### src/rtl/rd_txn_manager.sv
// Read transaction tracker for the AXI monitor: per-ID in-order lists of outstanding AR
// requests with timeout budgets. Define RD_LAST_CHECK_EN to add per-beat burst-length checking.

module rd_entry_timer #(
    parameter int CntWidth = 10
) (
    input  logic                occupied,
    input  logic                tick,
    input  logic [CntWidth-1:0] counter,
    input  logic [CntWidth-1:0] elapsed,
    output logic [CntWidth-1:0] counter_nxt,
    output logic [CntWidth-1:0] elapsed_nxt,
    output logic                expired
);
    assign counter_nxt = (occupied && tick && counter != '0) ? counter - 1'b1 : counter;
    assign elapsed_nxt = (occupied && tick && elapsed != '1) ? elapsed + 1'b1 : elapsed;
    assign expired     = occupied && (counter == '0);
endmodule

module rd_txn_manager #(
    parameter int MaxRdTxns    = 4,
    parameter int HtCapacity   = 4,
    parameter int IdWidth      = 4,
    parameter int CntWidth     = 10,
    parameter int PrescalerDiv = 1,
    parameter int BudgetBase   = 8
) (
    input  logic                             clk_i,
    input  logic                             rst_ni,
    input  logic                             tick_i,
    input  logic                             ar_valid_i,
    input  logic                             ar_ready_i,
    input  logic [IdWidth-1:0]               ar_id_i,
    input  logic [7:0]                       ar_len_i,
    input  logic                             r_valid_i,
    input  logic                             r_ready_i,
    input  logic [IdWidth-1:0]               r_id_i,
    input  logic                             r_last_i,
    input  logic                             irq_clear_i,
    output logic                             full_o,
    output logic [$clog2(MaxRdTxns+1)-1:0]   outstanding_o,
    output logic [CntWidth-1:0]              latency_o,
    output logic                             latency_valid_o,
    output logic                             reset_req_o,
    output logic                             irq_o,
    output logic                             irq_rd_timeout_o,
    output logic                             irq_unwanted_o,
    output logic                             irq_last_mismatch_o,
    output logic [IdWidth-1:0]               irq_id_o
);
    localparam int LdW     = (MaxRdTxns > 1) ? $clog2(MaxRdTxns) : 1;
    localparam int HtW     = (HtCapacity > 1) ? $clog2(HtCapacity) : 1;
    localparam int OutW    = $clog2(MaxRdTxns + 1);
    localparam int PsShift = $clog2(PrescalerDiv);
    localparam int WideW   = CntWidth + 10;

    typedef struct packed {
        logic [IdWidth-1:0]  id;
`ifdef RD_LAST_CHECK_EN
        logic [7:0]          len;
        logic [7:0]          beat_cnt;
`endif
        logic [CntWidth-1:0] counter;
        logic [CntWidth-1:0] elapsed;
        logic [LdW-1:0]      next;
        logic                free;
    } ld_entry_t;

    typedef struct packed {
        logic [IdWidth-1:0] id;
        logic [LdW-1:0]     head;
        logic [LdW-1:0]     tail;
        logic               valid;
    } ht_entry_t;

    function automatic ld_entry_t ld_reset();
        ld_entry_t e;
        e      = '0;
        e.free = 1'b1;
        return e;
    endfunction

    ld_entry_t [MaxRdTxns-1:0]  ld_q, ld_d;
    ht_entry_t [HtCapacity-1:0] ht_q, ht_d;

    logic [MaxRdTxns-1:0][CntWidth-1:0] cnt_nxt, ela_nxt;
    logic [MaxRdTxns-1:0]               expired;

    for (genvar g = 0; g < MaxRdTxns; g++) begin : g_tmr
        rd_entry_timer #(.CntWidth(CntWidth)) u_tmr (
            .occupied    (!ld_q[g].free),
            .tick        (tick_i),
            .counter     (ld_q[g].counter),
            .elapsed     (ld_q[g].elapsed),
            .counter_nxt (cnt_nxt[g]),
            .elapsed_nxt (ela_nxt[g]),
            .expired     (expired[g])
        );
    end

    logic            ld_free_found, ht_free_found, ar_hit, r_hit, to_found;
    logic [LdW-1:0]  ld_free_idx, to_idx, head_idx;
    logic [HtW-1:0]  ht_free_idx, ar_ht_idx, r_ht_idx;
    logic [OutW-1:0] occ_cnt;

    // Descending scans so the lowest matching index wins.
    always_comb begin
        ld_free_found = 1'b0; ld_free_idx = '0;
        to_found      = 1'b0; to_idx      = '0;
        occ_cnt       = '0;
        for (int i = MaxRdTxns - 1; i >= 0; i--) begin
            if (ld_q[i].free) begin ld_free_found = 1'b1; ld_free_idx = LdW'(i); end
            if (expired[i])   begin to_found = 1'b1;      to_idx = LdW'(i); end
            occ_cnt = occ_cnt + OutW'(!ld_q[i].free);
        end
        ht_free_found = 1'b0; ht_free_idx = '0;
        ar_hit = 1'b0; ar_ht_idx = '0;
        r_hit  = 1'b0; r_ht_idx  = '0;
        for (int j = HtCapacity - 1; j >= 0; j--) begin
            if (!ht_q[j].valid) begin ht_free_found = 1'b1; ht_free_idx = HtW'(j); end
            if (ht_q[j].valid && ht_q[j].id == ar_id_i) begin ar_hit = 1'b1; ar_ht_idx = HtW'(j); end
            if (ht_q[j].valid && ht_q[j].id == r_id_i)  begin r_hit  = 1'b1; r_ht_idx  = HtW'(j); end
        end
    end

    assign full_o        = !ld_free_found || !ht_free_found;
    assign outstanding_o = occ_cnt;
    assign head_idx      = ht_q[r_ht_idx].head;

    logic ar_fire, r_fire, ar_drop, r_unwanted, r_mismatch, err, retire, enq, same_pop;
    logic [IdWidth-1:0] err_id;

    assign ar_fire    = ar_valid_i && ar_ready_i;
    assign r_fire     = r_valid_i && r_ready_i;
    assign ar_drop    = ar_fire && full_o;
    assign r_unwanted = r_fire && !r_hit;
`ifdef RD_LAST_CHECK_EN
    assign r_mismatch = r_fire && r_hit &&
                        (r_last_i ? (ld_q[head_idx].beat_cnt != ld_q[head_idx].len)
                                  : (ld_q[head_idx].beat_cnt == ld_q[head_idx].len));
`else
    assign r_mismatch = 1'b0;
`endif
    assign err      = to_found || r_unwanted || r_mismatch || ar_drop;
    assign retire   = r_fire && r_hit && r_last_i && !r_mismatch;
    assign enq      = ar_fire && !full_o;
    assign same_pop = retire && ar_hit && (r_ht_idx == ar_ht_idx) &&
                      (ht_q[r_ht_idx].head == ht_q[r_ht_idx].tail);
    assign err_id   = to_found ? ld_q[to_idx].id :
                      (r_unwanted || r_mismatch) ? r_id_i : ar_id_i;
    assign reset_req_o = err;

    logic [WideW-1:0]    budget_wide;
    logic [CntWidth-1:0] budget;
    assign budget_wide = WideW'(BudgetBase) + WideW'(ar_len_i >> PsShift) + WideW'(2);
    assign budget      = (budget_wide > WideW'({CntWidth{1'b1}})) ? '1 : budget_wide[CntWidth-1:0];

    always_comb begin
        ld_d = ld_q;
        ht_d = ht_q;
        for (int i = 0; i < MaxRdTxns; i++) begin
            ld_d[i].counter = cnt_nxt[i];
            ld_d[i].elapsed = ela_nxt[i];
        end
`ifdef RD_LAST_CHECK_EN
        if (r_fire && r_hit)
            ld_d[head_idx].beat_cnt = ld_q[head_idx].beat_cnt + 8'd1;
`endif
        // Pop before push so a single-entry list hit by both restarts as a fresh list.
        if (retire) begin
            ld_d[head_idx] = ld_reset();
            if (ht_q[r_ht_idx].head == ht_q[r_ht_idx].tail)
                ht_d[r_ht_idx].valid = 1'b0;
            else
                ht_d[r_ht_idx].head = ld_q[head_idx].next;
        end
        if (enq) begin
            ld_d[ld_free_idx]         = '0;
            ld_d[ld_free_idx].id      = ar_id_i;
`ifdef RD_LAST_CHECK_EN
            ld_d[ld_free_idx].len     = ar_len_i;
`endif
            ld_d[ld_free_idx].counter = budget;
            if (ar_hit && !same_pop) begin
                ld_d[ht_q[ar_ht_idx].tail].next = ld_free_idx;
                ht_d[ar_ht_idx].tail            = ld_free_idx;
            end else if (ar_hit) begin
                ht_d[ar_ht_idx] = '{id: ar_id_i, head: ld_free_idx, tail: ld_free_idx, valid: 1'b1};
            end else begin
                ht_d[ht_free_idx] = '{id: ar_id_i, head: ld_free_idx, tail: ld_free_idx, valid: 1'b1};
            end
        end
        if (err) begin
            for (int i = 0; i < MaxRdTxns; i++) ld_d[i] = ld_reset();
            for (int j = 0; j < HtCapacity; j++) ht_d[j] = '0;
        end
    end

    always_ff @(posedge clk_i or negedge rst_ni) begin
        if (!rst_ni) begin
            for (int i = 0; i < MaxRdTxns; i++) ld_q[i] <= ld_reset();
            ht_q            <= '0;
            latency_o       <= '0;
            latency_valid_o <= 1'b0;
        end else begin
            ld_q            <= ld_d;
            ht_q            <= ht_d;
            latency_valid_o <= retire && !err;
            if (retire && !err) latency_o <= ld_q[head_idx].elapsed;
        end
    end

    logic irq_mismatch_q;
    always_ff @(posedge clk_i or negedge rst_ni) begin
        if (!rst_ni) begin
            irq_rd_timeout_o <= 1'b0;
            irq_unwanted_o   <= 1'b0;
            irq_mismatch_q   <= 1'b0;
            irq_id_o         <= '0;
        end else begin
            if (irq_clear_i) begin
                irq_rd_timeout_o <= 1'b0;
                irq_unwanted_o   <= 1'b0;
                irq_mismatch_q   <= 1'b0;
                irq_id_o         <= '0;
            end
            if (to_found)                 irq_rd_timeout_o <= 1'b1;
            if (r_unwanted || ar_drop)    irq_unwanted_o   <= 1'b1;
            if (r_mismatch)               irq_mismatch_q   <= 1'b1;
            // Only the first error after a clear records its ID; a coinciding clear yields to it.
            if (err && (!irq_o || irq_clear_i)) irq_id_o <= err_id;
        end
    end

`ifdef RD_LAST_CHECK_EN
    assign irq_last_mismatch_o = irq_mismatch_q;
`else
    assign irq_last_mismatch_o = 1'b0;
    logic unused_mismatch;
    assign unused_mismatch = irq_mismatch_q;
`endif
    assign irq_o = irq_rd_timeout_o || irq_unwanted_o || irq_last_mismatch_o;

endmodule

### config.mk
export PLATFORM = asap7
export DESIGN_NAME = rd_txn_manager
export DESIGN_NICKNAME = d
export VERILOG_FILES = /design/src/rtl/rd_txn_manager.sv
export SDC_FILE = /design/constraint.sdc
export NUM_CORES = 1
export LEC_CHECK = 0
export BUFFER_PORTS_ARGS = -buffer_cell BUFx2_ASAP7_75t_R
export CAP_MARGIN = 20
export CORE_MARGIN = 1.5
export CORE_UTILIZATION = 56
export CORNER = BC
export DETAILED_ROUTE_END_ITERATION = 10
export PLACE_DENSITY = 0.81
export SYNTH_ARGS = -nofsm -noshare
export SYNTH_HDL_FRONTEND = slang
export SYNTH_SLANG_ARGS = --single-unit
### constraint.sdc
# times in ps, capacitances in fF
create_clock -name clk_i -period 395 [get_ports clk_i]
set_clock_uncertainty 20 [all_clocks]
set_input_delay 79 -clock clk_i [delete_from_list [all_inputs] [get_ports clk_i]]
set_output_delay 79 -clock clk_i [all_outputs]
set_load 5 [all_outputs]
==> qor.csv, run 1 <==
stage,metric,value,unit
run_status,outcome,finished clean,
yosys,"Distinct cells, synth",45,
yosys,Synth Flop Type,DFFASRHQNx1,
yosys,Syn Std Cell Area,154,um2
floorplan,Die H,19.6,um
pwr,PwrDens,13200,nW/um2
global_route,first-pass GRT wire length,5350,um
critical_path,worst-path fanout max,4,
critical_path,reg2reg path depth,10,
critical_path,"Req. time, crit path",296,ps
finish,non-filler instance count after layout,1474,
critical_path,critical path startpoint category,register,
sta,Max Clock Freq,2590,MHz
route,Final ANT Viol Nets,0,
critical_path,"Data arrival, critical path",287,ps
sta,Final Setup Violations,0,
route,Post-Route WL,3450,um
route,wire length on M3,1730,um
sta,final critical-path share of the clock period,97.8,%
placed_design,pre-CTS setup slack,-9.58,ps
yosys,share of async-settable or async-resettable flops after synthesis,100,%
pwr,Total Power,0.00239,W
clock_tree,hold_buf cts,0,
placed_design,routability congestion estimate,0.605,
finish,Util after Layout,66.2,%
global_route,"Remaining Overflow, GRT",0,
critical_path,r2r endpoint,ld_q[2],
route,DRT M2 WL,1180,um
critical_path,critical path class,reg2out,
clock_tree,Max clock buf depth,2,
global_route,Total GRT Usage,10.7,%
global_route,largest net degree at the start of global routing,41,
clock_tree,total CTS buffers,17,
sta,Final Worst Setup Slack,8.56,ps
pwr,Peak VDD IR,5.72,mV
route,1st-iter DRT viols,276,
clock_tree,worst skew pair latency,65,ps
yosys,Yosys top cell area share,39.6,%
pwr,LEAKAGE,105,nW
yosys,Syn Area/Cell,0.145,um2
sta,min Tclk post-route,386,ps
critical_path,R2R setup slack,36,ps
route,routed via count,11600,
finish,fin nets,1364,
worst_hold_path,Worst Hold Class,in2async,
sta,Worst-Margin Slew,113,ps
yosys,cells after synthesis,1061,
clock_tree,TritonCTS clock tree,built,
yosys,Area contributors post-synth,"DFFASRHQNx1, XNOR2x2, AND3x1",
yosys,"count leader, synth",DFFASRHQNx1,
finish,n_diodes,0,
floorplan,die area,384,um2
floorplan,core area,273,um2
floorplan,initial core utilization,56.5,%
route,via density per instance,7.88,
floorplan,Cell Rows,61,
clock_tree,Clock transition at path regs,18,ps
yosys,top post-synthesis cells by count,"DFFASRHQNx1, AND3x1, INVx1",
yosys,Seq cells post-synth,161,
critical_path,r2r startpoint,ht_q[7],
sta,unrepaired setup endpoints after global routing,no,
placed_design,placed cell count,1423,
sta,Max Slew Vio Count,0,
clock_tree,clk root buf,BUFx4,
global_route,vias in the first global route,10200,
placed_design,dpl hpwl,2550,um
yosys,Synth area leader,DFFASRHQNx1,
route,Residual DRC,0,
placed_design,Port Buffers,47,
floorplan,# IOs,49,
floorplan,die width,19.6,um
route,TritonRoute pass-1 iters,4,
finish,Layout area overhead,17.2,%
finish,fillers,1305,
finish,share of cells above drive strength 1,34.1,%
sta,TNS Setup,0,ps
route,WL/cell,2.34,um
route,M4 routed WL,486,um
sta,Final Hold Viols,0,
critical_path,critical path capture point type,output port,
sta,Slew headroom,64.7,%
run,Max-cap violations,0,
yosys,register area share after synthesis,39.6,%
clock_tree,level count of the clock H-tree,4,
yosys,Yosys warnings,1,
clock_tree,CTS sink cnt,161,
## critical path, stage by stage, from the launching register on
cell and delay [ps]:
DFFASRHQNx1 47, XNOR2x2 27, OR5x1 48, NAND2x2 19, OA33x2 24, AND2x2 17, INVx1 13, BUFx2 23
## timing repair
action                     4_1_cts  5_1_grt
setup endpoints to repair        1        1
setup buffers                   16        3
gates resized for setup          1        1
pin swaps                        0        2
## layout by cell type (no fill, tap or decap), drive strengths merged, types with 33 or more instances in the layout
| cell | Yosys | layout |
|---|---|---|
| AND2 | 65 | 65 |
| AND3 | 84 | 84 |
| AO21 | 60 | 60 |
| BUF | 56 | 174 |
| DFFASRHQN | 161 | 161 |
| INV | 78 | 85 |
| NAND2 | 71 | 71 |
| OAI21 | 33 | 33 |
| OR3 | 42 | 42 |
| TIEHI | 1 | 161 |
| XNOR2 | 62 | 62 |
| XOR2 | 40 | 40 |
## flip-flops by register name, summed over array words and instances, names as in the netlist
signal            cells
latency_o            10
ht_q                 36
ld_q                108
irq_unwanted_o        1
irq_rd_timeout_o      1
irq_id_o              4
latency_valid_o       1
## logic make-up (layout without fill, tap and decap cells)
family / after synthesis / count (layout) / share of synthesized area, %
simple gates: 375 / 375 / 22.4
other cells: 2 / 162 / 0.0567
buf+inv: 134 / 265 / 5.15
compound gates: 286 / 286 / 22.0
fa+ha+maj: 1 / 1 / 0.0851
xor+xnor: 102 / 102 / 10.7
flops: 161 / 161 / 39.6
## how the worst max path moves through the flow
stage,start,end,slack [ps],cells after the start
after floorplan,r_id_i[0],reset_req_o,2,10
after global placement,r_id_i[0],ht_q[3],-5,11
after detailed placement,r_id_i[0],ht_q[3],-10,11
after CTS,ht_q[16],reset_req_o,2,7
after global routing,ht_q[16],reset_req_o,2,7
final,ht_q[16],reset_req_o,9,7
## layout make-up
cell class | instances | area (um2) | share of cell area [%]
clock buffers | 19 | 3.83 | 2.12
clock inverters | 13 | 2.64 | 1.46
inverters | 78 | 3.41 | 1.89
multi-input cells | 764 | 85.2 | 47.1
flip-flops and latches | 161 | 61.0 | 33.8
well taps | 122 | 3.56 | 1.97
tie cells | 162 | 7.09 | 3.92
repair buffers | 155 | 14.0 | 7.74
## metal layers
layer,up-vias,part of all wire [%],GRT usage [%]
M1,4162,-,-
M2,6423,34,26.4
M3,971,50,21.6
M4,58,14,2.06
M5,0,1.8,2.01
M6,0,0,0
M7,-,0,0
## metrics by stage
stage | instance area (um2) | hold slack, ps
after global placement | 173 | 18.3
after global routing | 181 | 1.03
after detailed placement | 173 | 18.6
after floorplan | 161 | 16.9
final | 181 | 0.0187
after CTS | 181 | 3.88
## report_power, final
group | total (W) | internal [W] | switching, W
logic | 0.00119 | 0.000541 | 0.000645
registers | 0.000622 | 0.000537 | 0.0000844
clock network | 0.000581 | 0.000300 | 0.000281
total | 0.00239 | 0.00138 | 0.00101
Power figures use the tool's default switching activity.
==> inputs of run 2 (changes only) <==
Settings changed: CORE_UTILIZATION 56 to 60, PLACE_DENSITY 0.81 to 0.83.
Clock period 395 ps to 500 ps, I/O delays scaled along.
==> run 2 against run 1 <==
  * First-iteration DRC count shrank 2.2%
  * Critical endpoint unchanged
  * Worst hold slack improved by 14 ps
  * Setup slack improved by 32 ps
  * Utilization grew 2.3 points
  * Sequential power is 18% lower
  * Register-to-register slack improved by 46 ps
==> qor.csv, run 2 (synthesized netlist as in run 1, its figures left out) <==
stage,metric,value,unit,change
sta,Final Hold Viols,0,,unchanged
critical_path,CP Cell Sequence,"XNOR2x2, OR5x1, NAND2x1, OA33x2, AND2x2, INVx1, BUFx2",,
worst_hold_path,Worst Hold Class,in2async,,
pwr,LEAKAGE,92.7,nW,-11%
sta,final critical-path share of the clock period,92.0,%,
clock_tree,hold_buf cts,0,,unchanged
pwr,Peak VDD IR,5.19,mV,-9.2%
finish,Reg with most FFs,ld_q,,
run_status,outcome,finished clean,,
route,WL/cell,2.40,um,+2.3%
clock_tree,Max clock buf depth,2,,unchanged
critical_path,reg2reg path depth,9,,-1
global_route,"Remaining Overflow, GRT",0,,unchanged
route,Post-Route WL,3290,um,-4.6%
route,1st-iter DRT viols,270,,-2.2%
global_route,first-pass GRT wire length,5180,um,-3.3%
critical_path,"Req. time, crit path",380,ps,+84 ps
critical_path,"Data arrival, critical path",340,ps,+52 ps
clock_tree,TritonCTS clock tree,built,,
floorplan,Cell Rows,58,,-4.9%
critical_path,r2r startpoint,ht_q[26],,
route,routed via count,11200,,-3.8%
sta,Max Slew Vio Count,0,,unchanged
sta,Final Setup Violations,0,,unchanged
placed_design,dpl hpwl,2410,um,-5.4%
floorplan,core area,250,um2,-8.3%
sta,Slew headroom,61.8,%,-2.9 points
clock_tree,post-CTS sizing,0,,-1
critical_path,critical path startpoint category,register,,
sta,min Tclk post-route,460,ps,
floorplan,die area,362,um2,-5.7%
global_route,Total GRT Usage,10.9,%,+0.21 points
finish,n_diodes,0,,unchanged
route,via density per instance,8.12,,+3.1%
global_route,largest net degree at the start of global routing,56,,+37%
finish,max reg flops,108,,unchanged
sta,unrepaired setup endpoints after global routing,no,,
critical_path,critical path capture point type,output port,,
clock_tree,Clock transition at path regs,16,ps,-2 ps
critical_path,crit-path max cell delay,61,ps,+13 ps
clock_tree,total CTS buffers,17,,unchanged
run,Max-cap violations,0,,unchanged
clock_tree,Post-CTS Setup Inserts,0,,-16
critical_path,worst-path fanout max,9,,+5
finish,non-filler instance count after layout,1375,,-6.7%
clock_tree,CTS sink cnt,161,,unchanged
route,Residual DRC,0,,unchanged
placed_design,placed cell count,1343,,-5.6%
sta,Worst-Margin Slew,122,ps,+9.28 ps
global_route,vias in the first global route,9808,,-3.6%
placed_design,routability congestion estimate,0.592,,-2.2%
finish,share of cells above drive strength 1,29.1,%,-5.0 points
finish,fin nets,1271,,-6.8%
clock_tree,clk root buf,BUFx4,,
pwr,Total Power,0.00179,W,-25%
floorplan,Die H,19.0,um,-2.9%
placed_design,Port Buffers,47,,unchanged
floorplan,die width,19.0,um,-2.9%
clock_tree,level count of the clock H-tree,4,,unchanged
pwr,PwrDens,10400,nW/um2,-21%
critical_path,critical path class,reg2out,,
critical_path,Setup crit start,ht_q[26],,
route,TritonRoute pass-1 iters,4,,unchanged
floorplan,initial core utilization,61.6,%,+5.1 points
sta,TNS Setup,0,ps,unchanged
finish,Layout area overhead,11.2,%,
critical_path,r2r endpoint,ld_q[89],,
critical_path,R2R setup slack,81,ps,+46 ps
finish,Largest regs,"ld_q x108, ht_q x36, latency_o x10",,
clock_tree,worst skew pair latency,69,ps,+3 ps
floorplan,# IOs,49,,unchanged
sta,Max Clock Freq,2170,MHz,
route,Final ANT Viol Nets,0,,unchanged
critical_path,CP max stage cell,DFFASRHQNx1,,
finish,most frequent cells in the layout,"DFFASRHQNx1, TIEHIx1, AND3x1",,
-- run 2: changes by cell type in the layout (fill, tap and decap cells not counted), sizes merged --
cell	previous run	this run
BUF	174	82
CKINVDC	6	5
-- run 2: area by class of cell --
class	instances	area, um2
inverters	78	3.41
fillers	1204	78.8
multi-input cells	764	85.2
clock inverters	12	2.38
repair buffers	62	4.99
flip-flops and latches	161	61.0
tie cells	162	7.09
well taps	116	3.38
clock buffers	20	4.01
-- run 2: worst max-delay path by stage --
stage	end	slack, ps
after floorplan	reset_req_o	46
after global placement	ld_q[52]	40
after detailed placement	ld_q[51]	35
after CTS	reset_req_o	46
after global routing	reset_req_o	33
final	reset_req_o	40
-- run 2: per-layer routing --
metal	share of wire, %	routed length (um)	track usage (%)
M3	49	1610	21.7
M4	14	468	3.04
M2	35	1170	26.8
M5	1.4	46	1.70
M7	0	0	0
M6	0	0	0
-- run 2: power by group --
group | internal (W) | switching [W]
clock | 0.000246 | 0.000221
combinational | 0.000351 | 0.000462
sequential | 0.000425 | 0.0000866
total | 0.00102 | 0.000770
-- run 2: per-stage QoR --
step	instance area, um2	util [%]	setup slack (ps)	hold slack, ps
final	171	68.5	40.1	14.1
after global routing	171	68.5	33.3	14.8
after CTS	171	68.5	46.5	18.8
after detailed placement	165	66.0	35.3	18.2
after global placement	165	65.8	40.5	17.9
after floorplan	161	-	46.4	16.9
-- run 2: worst max-delay path, delay by kind of cell, from the launching register on --
family / cells / cell delay [ps]
compound gates: 1 / 30
simple gates: 3 / 96
xor+xnor: 1 / 31
flops: 1 / 61
buf+inv: 2 / 49
==> inputs of run 3 (changes only) <==
Settings changed: CAP_MARGIN 20 to default, CORE_UTILIZATION 60 to 50, CTS_CLUSTER_SIZE from default to 8, PLACE_DENSITY 0.83 to 0.72.
==> run 3 against run 2 <==
  * Largest cell class unchanged
  * Via count fell by 0.42%
  * Design area decreased by 0.46%
  * Setup slack got worse by 1.0 ps
  * Clock power decreased by 3%
  * Sequential power barely moved
  * Highest routed layer unchanged
  * Worst hold slack better by 4.2 ps
  * Utilization shrank 12 points
  * Die area increased by 17%
  * Register-to-register slack improved by 15 ps
  * Sequential share of layout area grew 0.16 points
  * Cell count rose by 0.95%
==> qor.csv, run 3 (synthesized netlist as in run 1, its figures left out) <==
stage,metric,value,unit,change
clock_tree,clk root buf,BUFx4,,
route,via density per instance,8.01,,-1.4%
global_route,vias in the first global route,9788,,-0.20%
placed_design,pre-CTS setup slack,29.7,ps,-5.59 ps
route,Residual DRC,0,,unchanged
clock_tree,post-CTS sizing,0,,unchanged
floorplan,initial core utilization,50.9,%,-11 points
route,wire length on M3,1670,um,+3.3%
finish,most frequent cells in the layout,"DFFASRHQNx1, TIEHIx1, AND3x1",,
route,Post-Route WL,3410,um,+3.6%
pwr,PwrDens,10400,nW/um2,-0.17%
sta,unrepaired setup endpoints after global routing,no,,
floorplan,Cell Rows,64,,+10%
route,Final ANT Viol Nets,0,,unchanged
worst_hold_path,worst hold stages,1,,
placed_design,dpl hpwl,2500,um,+4.0%
pwr,Total Power,0.00178,W,-0.63%
critical_path,R2R setup slack,97,ps,+15 ps
worst_hold_path,hold path start,irq_id_o[1],,
route,TritonRoute pass-1 iters,4,,unchanged
finish,share of cells above drive strength 1,29.1,%,+0.056 points
route,M4 routed WL,400,um,-15%
floorplan,die width,20.6,um,+8.0%
critical_path,r2r startpoint,ht_q[23],,
route,routed via count,11100,,-0.42%
floorplan,core area,303,um2,+21%
clock_tree,worst skew pair latency,65,ps,-4 ps
sta,Worst-Margin Slew,235,ps,+113 ps
finish,fin nets,1272,,+0.079%
critical_path,critical path startpoint category,input port,,
finish,n_diodes,0,,unchanged
placed_design,DP Area,165,um2,+0.12%
critical_path,critical path capture point type,output port,,
worst_hold_path,Hold Crit Endpoint,irq_id_o[1],,
finish,fillers,1580,,+31%
critical_path,CP Cell Sequence,"BUFx2, XNOR2x2, OR5x1, NAND2x2, OA33x2, AND2x2, INVx1, BUFx2",,
global_route,first-pass GRT wire length,5290,um,+2.3%
clock_tree,TritonCTS clock tree,built,,
floorplan,Die H,20.6,um,+8.0%
global_route,"Remaining Overflow, GRT",0,,unchanged
route,DRT M2 WL,1300,um,+11%
critical_path,CP max stage cell,OR5x1,,
sta,Final Setup Violations,0,,unchanged
critical_path,worst-path fanout max,9,,unchanged
worst_hold_path,Worst Hold Class,reg2reg,,
finish,Layout area overhead,10.7,%,
pwr,LEAKAGE,92.4,nW,-0.33%
sta,Max Slew Vio Count,0,,unchanged
route,WL/cell,2.46,um,+2.6%
finish,"Design Area, Final",171,um2,-0.46%
clock_tree,Clock transition at path regs,13,ps,-3 ps
sta,Slew headroom,26.5,%,-35 points
finish,Reg with most FFs,ld_q,,
finish,Largest regs,"ld_q x108, ht_q x36, latency_o x10",,
critical_path,r2r endpoint,ld_q[52],,
run,Max-cap violations,0,,unchanged
finish,Util after Layout,56.3,%,-12 points
critical_path,critical path class,in2out,,
clock_tree,total CTS buffers,17,,unchanged
placed_design,routability congestion estimate,0.595,,+0.49%
clock_tree,CTS sink cnt,161,,unchanged
critical_path,reg2reg path depth,8,,-1
critical_path,crit-path max cell delay,53,ps,-8 ps
clock_tree,Max clock buf depth,2,,unchanged
finish,max reg flops,108,,unchanged
route,1st-iter DRT viols,246,,-8.9%
sta,Max Clock Freq,2170,MHz,-0.22%
critical_path,"Req. time, crit path",380,ps,about the same
pwr,Peak VDD IR,3.53,mV,-32%
clock_tree,Post-CTS Setup Inserts,0,,unchanged
critical_path,most frequent CP cell,BUFx2,,
sta,TNS Setup,0,ps,unchanged
placed_design,Port Buffers,47,,unchanged
run_status,outcome,finished clean,,
sta,final critical-path share of the clock period,92.2,%,+0.20 points
sta,Final Worst Setup Slack,39.1,ps,-1.02 ps
clock_tree,hold_buf cts,0,,unchanged
critical_path,"Data arrival, critical path",341,ps,about the same
critical_path,Setup crit start,r_id_i[0],,
global_route,Total GRT Usage,9.64,%,-1.2 points
clock_tree,level count of the clock H-tree,4,,unchanged
sta,min Tclk post-route,461,ps,+1.02 ps
sta,Final Hold Viols,0,,unchanged
floorplan,# IOs,49,,unchanged
floorplan,die area,423,um2,+17%
global_route,largest net degree at the start of global routing,75,,+34%
## run 3: how the worst max path moves through the flow
stage | to | slack (ps) | cells past startpoint
after floorplan | reset_req_o | 46 | 10
after global placement | ld_q[53] | 36 | 9
after detailed placement | ld_q[52] | 30 | 9
after CTS | reset_req_o | 42 | 8
after global routing | reset_req_o | 31 | 7
final | reset_req_o | 39 | 8
## run 3: power by group
part	internal, W	switching [W]	leakage (nW)
clock	0.000249	0.000202	4.69
combinational	0.000351	0.000465	71.1
sequential	0.000425	0.0000879	16.6
## run 3: routing by layer
metal / vias up / global-route usage [%] / share of wire (%)
M7: - / 0 / 0
M6: 0 / 0 / 0
M5: 0 / 1.60 / 1.4
M4: 52 / 2.81 / 12
M3: 751 / 19.2 / 49
M2: 6338 / 23.4 / 38
M1: 3980 / - / -
## run 3: through the flow
step	hold slack, ps	cells
after global placement	17.9	1356
after detailed placement	18.3	1356
after floorplan	16.9	1221
after CTS	18.6	1388
final	18.3	1388
after global routing	19.7	1388
## run 3: worst max-delay path: cells and delay by family
family	cells	cell delay, ps
buffers and inverters	3	76
xor gates and xnor gates	1	29
and+or+nand+nor	3	99
AOI/OAI and AO/OA	1	32
## run 3: layout make-up
type	instances	area [um2]	share of cell area, %
Multi-Input combinational cell	764	85.2	49.9
Timing Repair Buffer	63	4.84	2.84
Clock buffer	23	4.32	2.53
Tie cell	162	7.09	4.15
Clock inverter	9	1.08	0.632
Sequential cell	161	61.0	35.8
Tap cell	128	3.73	2.19
Inverter	78	3.41	2.00
